[src/rtl/alu_pkg.sv]
// Shared constants for the ALU / branch unit:
// control codes, main-control op classes and R-type funct values.
package alu_pkg;

  localparam logic [3:0] ALU_AND = 4'b0000;
  localparam logic [3:0] ALU_OR  = 4'b0001;
  localparam logic [3:0] ALU_ADD = 4'b0010;
  localparam logic [3:0] ALU_SUB = 4'b0110;
  localparam logic [3:0] ALU_SLT = 4'b0111;
  localparam logic [3:0] ALU_NOR = 4'b1100;

  localparam logic [1:0] OP_ADD   = 2'b00;
  localparam logic [1:0] OP_SUB   = 2'b01;
  localparam logic [1:0] OP_RTYPE = 2'b10;
  localparam logic [1:0] OP_OR    = 2'b11;

  localparam logic [5:0] FN_ADD = 6'b100000;
  localparam logic [5:0] FN_SUB = 6'b100010;
  localparam logic [5:0] FN_AND = 6'b100100;
  localparam logic [5:0] FN_OR  = 6'b100101;
  localparam logic [5:0] FN_SLT = 6'b101010;
  localparam logic [5:0] FN_NOR = 6'b100111;

  // Map an R-type funct field to its control code;
  // unknown encodings fall back to ADD.
  function automatic logic [3:0] funct_to_ctrl(
    input logic [5:0] fn
  );
    logic [3:0] c;
    c = ALU_ADD;
    case (fn)
      FN_ADD:  c = ALU_ADD;
      FN_SUB:  c = ALU_SUB;
      FN_AND:  c = ALU_AND;
      FN_OR:   c = ALU_OR;
      FN_SLT:  c = ALU_SLT;
      FN_NOR:  c = ALU_NOR;
      default: c = ALU_ADD;
    endcase
    return c;
  endfunction

endpackage

[src/rtl/alu_ctrl_dec.sv]
// ALU control decoder: main-control op class plus
// funct field to a 4-bit ALU control code.
module alu_ctrl_dec
  import alu_pkg::*;
(
  input  logic [1:0] alu_op,
  input  logic [5:0] funct,
  output logic [3:0] alu_ctrl
);

  // Op class selects a fixed code; R-type defers to funct.
  always_comb begin
    alu_ctrl = ALU_ADD;
    unique case (alu_op)
      OP_ADD:   alu_ctrl = ALU_ADD;
      OP_SUB:   alu_ctrl = ALU_SUB;
      OP_OR:    alu_ctrl = ALU_OR;
      OP_RTYPE: alu_ctrl = funct_to_ctrl(funct);
    endcase
  end

endmodule

[src/rtl/alu_branch_unit.sv]
// ALU with registered result, zero flag and branch-taken
// flag; control decode is combinational and reset-free.
module alu_branch_unit
  import alu_pkg::*;
#(
  parameter int WIDTH = 32
) (
  input  logic             clk,
  input  logic             rst,
  input  logic [1:0]       alu_op,
  input  logic [5:0]       funct,
  input  logic [WIDTH-1:0] a,
  input  logic [WIDTH-1:0] b,
  input  logic             branch,
  output logic [3:0]       alu_ctrl,
  output logic [WIDTH-1:0] result,
  output logic             zero,
  output logic             pc_src
);

  logic [WIDTH-1:0] result_d, result_q;
  logic             zero_d, zero_q;
  logic             pc_src_d, pc_src_q;
  logic             slt;

  alu_ctrl_dec u_dec (
    .alu_op   (alu_op),
    .funct    (funct),
    .alu_ctrl (alu_ctrl)
  );

  // Datapath: evaluate the selected operation; add/sub wrap.
  always_comb begin
    slt      = $signed(a) < $signed(b);
    result_d = '0;
    case (alu_ctrl)
      ALU_AND: result_d = a & b;
      ALU_OR:  result_d = a | b;
      ALU_ADD: result_d = a + b;
      ALU_SUB: result_d = a - b;
      ALU_SLT: result_d = {{(WIDTH-1){1'b0}}, slt};
      ALU_NOR: result_d = ~(a | b);
      default: result_d = '0;
    endcase
    zero_d   = (result_d == '0);
    pc_src_d = branch & zero_d;
  end

  // Output registers; reset discards any pending result.
  always_ff @(posedge clk or posedge rst) begin
    if (rst) begin
      result_q <= '0;
      zero_q   <= 1'b0;
      pc_src_q <= 1'b0;
    end else begin
      result_q <= result_d;
      zero_q   <= zero_d;
      pc_src_q <= pc_src_d;
    end
  end

  assign result = result_q;
  assign zero   = zero_q;
  assign pc_src = pc_src_q;

endmodule

[config.mk]
export PLATFORM = asap7
export DESIGN_NAME = alu_branch_unit
export DESIGN_NICKNAME = d
export VERILOG_FILES = /design/src/rtl/alu_pkg.sv /design/src/rtl/alu_ctrl_dec.sv /design/src/rtl/alu_branch_unit.sv
export SDC_FILE = /design/constraint.sdc
export NUM_CORES = 1
export LEC_CHECK = 0
export ABC_CLOCK_PERIOD_IN_PS = 1860
export BUFFER_PORTS_ARGS = -buffer_cell BUFx2_ASAP7_75t_R
export CORE_ASPECT_RATIO = 1.1
export CORE_UTILIZATION = 49
export CORNER = WC
export DETAILED_ROUTE_END_ITERATION = 10
export MAX_ROUTING_LAYER = M5
export PLACE_DENSITY_LB_ADDON = 0.3
export SLEW_MARGIN = 15
export SYNTH_ARGS = -nofsm -noshare
export SYNTH_HDL_FRONTEND = slang
export SYNTH_SLANG_ARGS = --single-unit
[constraint.sdc]
# times in ps, capacitances in fF
create_clock -name clk -period 1860 [get_ports clk]
set_input_delay 372 -clock clk [delete_from_list [all_inputs] [get_ports clk]]
set_output_delay 372 -clock clk [all_outputs]
set_load 5 [all_outputs]
==> reports/results.ini, run 1 <==
[timing]
period_share_pct = 74.9
finalHoldViolations = 0
worst_slew_pin_slew_ps = 244
slew_headroom_pct = 23.9
period_needed_ps = 1393
rsz0062_at_grt = false
finalMaxSlewViolations = 0
worst_slack_ps = 467
whs_ps = 321
fin_tns_setup_ps = 0
max_freq_ghz = 0.718
setup-violations-final = 0

[worst_setup_path]
cp_num_cells = 21
crit_slowest_cell = XOR2x2
crit_buf_inv = 1
critPathMostFrequentCell = AND5x1
crit_type = in -> reg
crit_fanout = 12
crit_chain = BUFx2 > XOR2x2 > NOR2x2 > AND2x2 > AND3x1 > AOI221x1 > OA21x2 > OA21x2 > MAJx2 > MAJx2 > FAx1 > OR3x1 > OR5x1 > OAI21x1 > AO21x1 > AOI21x1 > AND5x1 > AND5x1 > AND5x1 > AND5x2 > AND5x2
cp-endpoint = pc_src
critPathLaunch = a[9]
cp.required_ps = 1911
arrival_ps = 1445
crit_path_max_incr_delay_ps = 73
cp-start-kind = primary input
cp-end-kind = register
critical_path.top_delay_family = simple AND/OR/NAND/NOR gates

[placed_design]
numPortBuffers = 112
post_dp_cell_area_sq_um = 122
place_congestion = 0.710
dp_slack_ps = 395
dp_cells = 1244
dp.final_hpwl_mm = 2.43

[power]
power.leakage_nw = 1190
vdd_drop_max_mv = 0.388
power_density_nw_per_um2 = 812
power_mw = 0.100

[global_route]
grt_max_degree = 39
first_global_vias = 8756
grt_pass1_wl_mm = 4.56
grtUsageTotal_pct = 15.2
grt-ovfl-total = 0

[floorplan]
fp.dieArea_sq_um = 300
io_pins = 113
core_sq_um = 231
rows = 59
start_util_pct = 49.7
fp.dieH_um = 18.1
die_w_um = 16.6

[detailed_routing]
wl_per_cell_um = 2.39
ant_nets = 0
dr.pass1.iters = 4
via_per_inst = 8.03
drc = 0
dr.first_iter.drc_count = 274
finalWirelength_mm = 3.00
num_vias = 10100

[yosys]
synthTopCellsByArea = DFFASRHQNx1 11%, AO21x1 8.8%, AND2x2 7.3%
synth_top_area_share_pct = 11.2
netlist_instances = 1043
syn_area_sq_um = 115
yosysSeqAreaShare_pct = 11.2
synth-seq-cells = 34
synth_area_per_cell_sq_um = 0.110
yosysTopAreaCell = DFFASRHQNx1
ys_types = 54
yosysWarnings = 1

[cts]
clockBufferDepth = 2
cts.clk_slew.worst_paths_ps = 33
ctsHoldBuffers = 0
cts_buffers = 5
htree_levels = 2
tritoncts = done
cts_setup_buffers = 0
post_cts_resized = 0
cts.sinks = 34
cts_root_buffer = BUFx4

[status]
status = finished, final reports clean

[worst_hold_path]
whs_path_depth = 2
hold_path.class = in -> reg

[final_layout]
syn_to_final_growth_pct = 7.17
drive_above_1_share_pct = 38.0
layout.nets = 1211
final_cell_area_sq_um = 123
final_cell_mix = 140 x INVx1, 115 x AO21x1, 114 x BUFx2
utilization_pct = 53.2
antenna_cells = 0
fin_cells = 1252
final_common_cell = INVx1

[flow_run]
drv_cap = 0

-- state kept, by name, indices dropped and copies added, names as in the netlist --
register and flops:
zero 1, result 32, pc_src 1
-- power breakdown --
| part | internal [mW] | total, mW | switching (mW) |
|---|---|---|---|
| sequential | 0.0181 | 0.0190 | 0.000767 |
| clock | 0.00440 | 0.0103 | 0.00591 |
| combinational | 0.0295 | 0.0707 | 0.0402 |
| total | 0.0520 | 0.100 | 0.0468 |
-- final cells by class --
| cell class | instances | area (sq um) |
|---|---|---|
| fillers | 1343 | 108 |
| multi-input cells | 801 | 90.0 |
| flip-flops and latches | 34 | 12.9 |
| repair buffers | 114 | 8.31 |
| inverters | 143 | 6.30 |
| well taps | 118 | 3.44 |
| tie cells | 34 | 1.49 |
| clock buffers | 5 | 0.510 |
| clock inverters | 3 | 0.248 |
-- Yosys cell counts (all sizes together) --
library cell  instances
AOI22                 2
NOR2                 51
AO22                  5
AO31                  3
OA221                 1
AO32                 14
AND2                 96
OR4                  15
OA22                  1
OA21                 32
AND3                 55
OR5                   5
AOI221               18
OR3                  25
NAND3                 6
NAND2                46
OA31                  4
BUF                  64
OA33                  1
MAJ                  42
DFFASRHQN            34
AND4                 21
AO221                36
OAI21                27
AOI211               12
TIEHI                 1
INV                 143
FA                    3
AOI21                28
OA211                25
AO222                 2
OAI22                 5
AND5                 12
AO211                 7
OR2                  28
NOR3                  3
AO21                117
XNOR2                24
XOR2                 29
-- worst min path at each step --
stage / to / slack, ps / startpoint
5_1_grt: pc_src / 316 / branch
3_3_place_gp: pc_src / 411 / branch
2_1_floorplan: pc_src / 383 / branch
3_5_place_dp: pc_src / 411 / branch
6_report: pc_src / 321 / branch
4_1_cts: pc_src / 320 / branch
-- metal layers --
layer	track usage, %	routed length [um]
M5	2.21	84
M7	-	0
M3	23.9	1440
M6	-	0
M2	28.5	1140
M4	1.86	334
-- cells by family after synthesis --
group	after synthesis	synth area share, %
and+or+nand+nor	363	29.6
AOI/OAI and AO/OA	340	35.9
buffers and inverters	207	10.5
xor gates and xnor gates	53	7.44
adders and majority gates	45	5.33
DFF	34	11.2
other	1	0.0380
(Power assumes the default switching activity.)
==> run 2: changes to the inputs <==
--- a/config.mk
+++ b/config.mk
@@ -5,7 +5,8 @@
 export SDC_FILE = /design/constraint.sdc
 export NUM_CORES = 1
 export LEC_CHECK = 0
-export ABC_CLOCK_PERIOD_IN_PS = 1860
+export ABC_AREA = 1
+export ABC_CLOCK_PERIOD_IN_PS = 1174
 export BUFFER_PORTS_ARGS = -buffer_cell BUFx2_ASAP7_75t_R
 export CORE_ASPECT_RATIO = 1.1
 export CORE_UTILIZATION = 49
==> constraint.sdc (replaced) <==
# times in ps, capacitances in fF
create_clock -name clk -period 1174 [get_ports clk]
set_input_delay 234.8 -clock clk [delete_from_list [all_inputs] [get_ports clk]]
set_output_delay 234.8 -clock clk [all_outputs]
set_load 5 [all_outputs]
==> run 2 against run 1 <==
Synthesized cell count increased by 16%. Die area grew 7.1%. Final cell count up 17%. Combinational power grew 81%. Hold slack got worse by 130 ps. Critical path depth shrank 14. Count of clock-buffer cells in the layout grew 1. Design area grew 11%. Worst setup slack got worse by 170 ps. Non-clock buffer count down 2. Via count rose by 0.51%. Largest power group unchanged.
==> reports/results.ini, run 2 <==
[status]
status = finished, final reports clean

[worst_setup_path]
crit_buf_inv = 4  ; +3
critical_path.top_delay_family = buffers and inverters
crit_chain = BUFx2 > INVx4 > NOR2x2 > AND3x2 > NAND2x2 > INVx2 > BUFx2
cp-start-kind = primary input
cp-end-kind = output port
crit_fanout = 18  ; +6
crit_path_max_incr_delay_ps = 128  ; +55 ps
crit_slowest_cell = INVx2
crit_type = in -> out
cp.required_ps = 939  ; -972 ps
arrival_ps = 643  ; -802 ps
critPathMostFrequentCell = BUFx2

[yosys]
ys_types = 36  ; -33%
async_flop_share_pct = 100  ; unchanged
synthMostInstantiatedCell = INVx1
ys.flop_type = DFFASRHQNx1
synth-seq-cells = 34  ; unchanged
synth_top_area_share_pct = 13.5  ; +2.3 points
yosysSeqAreaShare_pct = 10.4  ; -0.83 points
yosysWarnings = 1  ; unchanged
netlist_instances = 1207  ; +16%
synth_area_per_cell_sq_um = 0.103  ; -6.7%
synth_comb_area_leader = simple AND/OR/NAND/NOR gates
synthTopCellsByArea = OAI21x1 14%, NOR2x1 12%, AOI21x1 11%
synthAdderAreaFrac_pct = 1.23  ; -4.1 points
syn_area_sq_um = 124  ; +8.0%
synth_compound_area_share_pct = 32.0  ; -4.0 points
synth_simple_gate_area_share_pct = 39.5  ; +9.9 points
synth_common_cells = 232 x INVx1, 168 x NOR2x1, 156 x NAND2x1, 144 x OAI21x1, 117 x AOI21x1
yosysTopAreaCell = OAI21x1
synth-xor-area-share_pct = 6.72  ; -0.73 points

[global_route]
grt-ovfl-total = 0  ; unchanged
grt_pass1_wl_mm = 4.68  ; +2.5%
grtUsageTotal_pct = 14.8  ; -0.38 points
first_global_vias = 9253  ; +5.7%
grt_max_degree = 35  ; -10%

[timing]
finalHoldViolations = 0  ; unchanged
slew_headroom_pct = 24.4  ; +0.50 points
max_freq_ghz = 1.14
finalMaxSlewViolations = 0  ; unchanged
setup-violations-final = 0  ; unchanged
fin_tns_setup_ps = 0  ; unchanged
worst_slew_pin_slew_ps = 242  ; -1.61 ps
rsz0062_at_grt = false
period_share_pct = 74.7
period_needed_ps = 877

[final_layout]
antenna_cells = 0  ; unchanged
largest_reg_flops = 32  ; unchanged
final-seq-area_sq_um = 12.9  ; unchanged
fin_cells = 1465  ; +17%
syn_to_final_growth_pct = 9.70
final_cell_mix = 231 x INVx1, 168 x NOR2x1, 156 x NAND2x1
final_common_cell = INVx1
fill_cells = 1585  ; +18%
utilization_pct = 54.7  ; +1.4 points
multi_input_area_sq_um = 98.6  ; +9.5%
drive_above_1_share_pct = 26.1  ; -12 points
layout.nets = 1422  ; +17%

[detailed_routing]
drc = 0  ; unchanged
via_per_inst = 6.90  ; -14%
finalWirelength_mm = 3.01  ; +0.60%
num_vias = 10100  ; +0.51%
dr.pass1.iters = 4  ; unchanged
wl_per_cell_um = 2.06  ; -14%
ant_nets = 0  ; unchanged
dr.first_iter.drc_count = 88  ; -68%

[flow_run]
drv_cap = 0  ; unchanged

[power]
power.leakage_nw = 1300  ; +9.4%
power_density_nw_per_um2 = 1280  ; +58%
vdd_drop_max_mv = 0.620  ; +60%

[cts]
tritoncts = done
cts_buffers = 5  ; unchanged
cts_root_buffer = BUFx4
cts.sinks = 34  ; unchanged
htree_levels = 2  ; unchanged
cts_setup_buffers = 0  ; unchanged
ctsHoldBuffers = 0  ; unchanged
cts.clk_slew.worst_paths_ps = 28  ; -5 ps
post_cts_resized = 0  ; unchanged
clockBufferDepth = 2  ; unchanged

[placed_design]
dp_cells = 1459  ; +17%
place_congestion = 0.688  ; -3.0%
numPortBuffers = 112  ; unchanged
dp.final_hpwl_mm = 2.66  ; +9.2%

[floorplan]
die_w_um = 17.2  ; +3.4%
fp.dieArea_sq_um = 321  ; +7.1%
io_pins = 113  ; unchanged
start_util_pct = 49.9  ; +0.17 points
fp.dieH_um = 18.7  ; +3.5%
rows = 61  ; +3.4%
core_sq_um = 249  ; +7.6%

[worst_hold_path]
hold_path.class = in -> reg

run 2: cell count changes after synthesis, moves of 21 or more:
cell,change
MAJx2,-35
NOR2x1,+118
OR3x1,-21
NAND2x1,+111
OA211x2,-25
OAI21x1,+117
AO21x1,-72
INVx1,+91
AND3x1,-41
AO221x1,-33
BUFx2,-28
AOI21x1,+89
run 2: cell families (layout without fill, tap and decap cells):
kind of cell	after synthesis	in the layout
and+or+nand+nor	508	508
AOI/OAI and AO/OA	346	346
buffers and inverters	256	359
xor gates and xnor gates	52	52
DFF	34	34
adders and majority gates	10	10
other	1	34
run 2: worst paths after layout:
check                           from           to  slack, ps  cells after the start
max                        alu_op[1]  alu_ctrl[3]        297                      7
min                           branch       pc_src        193                      3
max in group asynchronous        rst   result[24]        919                      2
min in group asynchronous        rst   result[13]        209                      2
run 2: through the flow:
stage               cell area [sq um]  hold WS (ps)  worst slack, ps  power, mW
floorplan                         126           245              327      0.134
global placement                  136           278              269      0.157
detailed placement                136           279              257      0.158
CTS                               136           192              303      0.174
global route                      136           192              286      0.181
finish                            136           193              297      0.174
run 2: metal layers:
metal  up-vias  GRT usage [%]  wire length, um  part of all wire, %
M1        4020              -                -                    -
M2        5461           26.6             1140                   38
M3         565           24.8             1530                   51
M4          61           1.67              284                  9.4
M5           0           1.68               63                  2.1
M6           0              -                0                    0
M7           -              -                0                    0
run 2: cell type report:
class,count,share of cell area [%]
Multi-Input combinational cell,916,72.4
Clock buffer,6,0.503
Timing Repair Buffer,112,6.00
Inverter,241,7.93
Sequential cell,34,9.46
Tap cell,122,2.61
Tie cell,34,1.09
run 2: power by group:
part / switching (mW) / internal [mW]
Clock: 0.00793 / 0.00824
Combinational: 0.0818 / 0.0449
Sequential: 0.00122 / 0.0287
==> run 3: changes to the inputs <==
--- a/config.mk
+++ b/config.mk
@@ -6,7 +6,7 @@
 export NUM_CORES = 1
 export LEC_CHECK = 0
 export ABC_AREA = 1
-export ABC_CLOCK_PERIOD_IN_PS = 1174
+export ABC_CLOCK_PERIOD_IN_PS = 800
 export BUFFER_PORTS_ARGS = -buffer_cell BUFx2_ASAP7_75t_R
 export CORE_ASPECT_RATIO = 1.1
 export CORE_UTILIZATION = 49
==> constraint.sdc (replaced) <==
# times in ps, capacitances in fF
create_clock -name clk -period 800 [get_ports clk]
set_input_delay 160 -clock clk [delete_from_list [all_inputs] [get_ports clk]]
set_output_delay 160 -clock clk [all_outputs]
set_load 5 [all_outputs]
==> run 3 against run 2 <==
Wire length decreased by 0.40%. Combinational power increased by 48%. Via count up 0.38%. Utilization increased by 1.0 points. Worst setup slack got worse by 200 ps. Critical path depth is 10 higher. Sequential cell count is the same. First-iteration DRC count shrank 15%. Global-route usage about the same. Sequential share of layout area shrank 0.17 points. Critical endpoint is now pc_src. Largest cell class unchanged.
==> reports/results.ini, run 3 (synthesized netlist as in run 2, its figures left out) <==
[placed_design]
post_dp_cell_area_sq_um = 138  ; +1.9%
dp.final_hpwl_mm = 2.72  ; +2.3%
dp_cells = 1492  ; +2.3%
numPortBuffers = 112  ; unchanged
place_congestion = 0.692  ; +0.51%

[floorplan]
core_sq_um = 249  ; unchanged
start_util_pct = 49.9  ; unchanged
die_w_um = 17.2  ; unchanged
fp.dieArea_sq_um = 321  ; unchanged
fp.dieH_um = 18.7  ; unchanged
io_pins = 113  ; unchanged
rows = 61  ; unchanged

[final_layout]
final_cell_area_sq_um = 139  ; +1.9%
drive_above_1_share_pct = 28.0  ; +1.9 points
largest_reg_flops = 32  ; unchanged
antenna_cells = 0  ; unchanged
fill_cells = 1584  ; -0.063%
syn_to_final_growth_pct = 11.8
layout.nets = 1455  ; +2.3%
final_cell_mix = 231 x INVx1, 168 x NOR2x1, 156 x NAND2x1
fin_cells = 1500  ; +2.4%
final_common_cell = INVx1

[power]
power_density_nw_per_um2 = 1850  ; +45%
p_clk_share_pct = 9.1  ; -0.2 points
p_int_mw = 0.121  ; +48%
vdd_drop_max_mv = 0.977  ; +58%
p_comb_share_pct = 73.8  ; +0.4 points
switching_share_pct = 52.3  ; +0.086 points
p_sw_mw = 0.134  ; +48%
power.leakage_nw = 1350  ; +3.2%
power_frac_seq_pct = 17.1  ; -0.2 points

[timing]
period_share_pct = 88.0
worst_slew_pin_slew_ps = 208  ; -34.3 ps
finalMaxSlewViolations = 0  ; unchanged
finalHoldViolations = 0  ; unchanged
slew_headroom_pct = 35.1  ; +11 points
rsz0062_at_grt = false
period_needed_ps = 704
fin_tns_setup_ps = 0  ; unchanged
setup-violations-final = 0  ; unchanged
whs_ps = 115  ; -77.6 ps
max_freq_ghz = 1.42

[detailed_routing]
wl_per_cell_um = 2.00  ; -2.7%
dr.pass1.iters = 4  ; unchanged
drc = 0  ; unchanged
ant_nets = 0  ; unchanged
via_per_inst = 6.76  ; -2.0%
dr.first_iter.drc_count = 75  ; -15%
finalWirelength_mm = 3.00  ; -0.40%
num_vias = 10100  ; +0.38%

[cts]
cts_buffers = 5  ; unchanged
cts.clk_slew.worst_paths_ps = 31  ; +2 ps
ctsHoldBuffers = 0  ; unchanged
clockBufferDepth = 2  ; unchanged
cts_root_buffer = BUFx4
cts.sinks = 34  ; unchanged
htree_levels = 2  ; unchanged
post_cts_resized = 0  ; unchanged
cts_setup_buffers = 0  ; unchanged
tritoncts = done

[global_route]
grt_pass1_wl_mm = 4.65  ; -0.56%
grt_max_degree = 35  ; unchanged
first_global_vias = 9176  ; -0.83%
grt-ovfl-total = 0  ; unchanged
grtUsageTotal_pct = 14.8  ; -0.033 points

[worst_setup_path]
crit_type = in -> reg
arrival_ps = 752  ; +109 ps
cp-end-kind = register
cp.required_ps = 847  ; -92 ps
crit_fanout = 5  ; -13
cp-start-kind = primary input
critPathLaunch = b[16]

[worst_hold_path]
worstHoldStart = branch
hold_path.class = in -> reg

[status]
status = finished, final reports clean

[flow_run]
drv_cap = 0  ; unchanged

-- run 3: cell types whose count changed in the layout (fill, tap and decap cells not counted) --
cell and change:
INVx3 +1, BUFx6f +1, BUFx3 +2, BUFx8 -1, BUFx2 +32
-- run 3: worst max-delay path: stages --
cell and delay [ps]:
BUFx2 33, XNOR2x2 62, NAND2x1 28, INVx1 32
NAND2x1 33, INVx1 23, AND2x2 36, NAND3x1 31
AND2x2 40, OA21x2 35, FAx1 68, NAND2x1 29
AND3x1 44, OAI21x1 24, NOR3x1 23, NAND3x1 25
NOR3x1 24
-- run 3: power by group through the flow --
stage	logic [mW]	clock network, mW	registers (mW)
after floorplan	0.152	0	0.0448
after global placement	0.188	0	0.0449
after detailed placement	0.189	0	0.0450
after CTS	0.189	0.0239	0.0441
after global routing	0.198	0.0249	0.0443
final	0.190	0.0233	0.0441
-- run 3: layout make-up --
| type | instances | area [sq um] | share of cell area [%] |
|---|---|---|---|
| Multi-Input combinational cell | 916 | 98.6 | 71.1 |
| Sequential cell | 34 | 12.9 | 9.29 |
| Clock inverter | 1 | 0.0729 | 0.0525 |
| Timing Repair Buffer | 145 | 10.7 | 7.69 |
| Tie cell | 34 | 1.49 | 1.07 |
| Clock buffer | 7 | 0.656 | 0.473 |
| Inverter | 241 | 10.8 | 7.79 |
| Tap cell | 122 | 3.56 | 2.56 |
-- run 3: path summary, 6_finish.rpt --
path	end	slack, ps	cells past startpoint
max	pc_src	96	17
min	pc_src	115	3
max in group asynchronous	result[22]	622	2
min in group asynchronous	result[16]	130	2
-- run 3: metrics by stage --
step	worst slack (ps)	util (%)	power, mW
finish	95.8	55.7	0.257
global route	72.0	55.7	0.267
CTS	101	55.7	0.257
detailed placement	13.0	55.4	0.234
global placement	22.8	55.4	0.232
floorplan	27.9	-	0.196
-- run 3: routing by layer --
metal / routed length [um] / part of all wire (%) / vias up / global-route usage [%]
M7: 0 / 0 / - / -
M6: 0 / 0 / 0 / -
M5: 59 / 2.0 / 0 / 1.65
M4: 271 / 9.0 / 63 / 1.09
M3: 1530 / 51 / 527 / 25.0
M2: 1140 / 38 / 5466 / 26.8
M1: - / - / 4089 / -
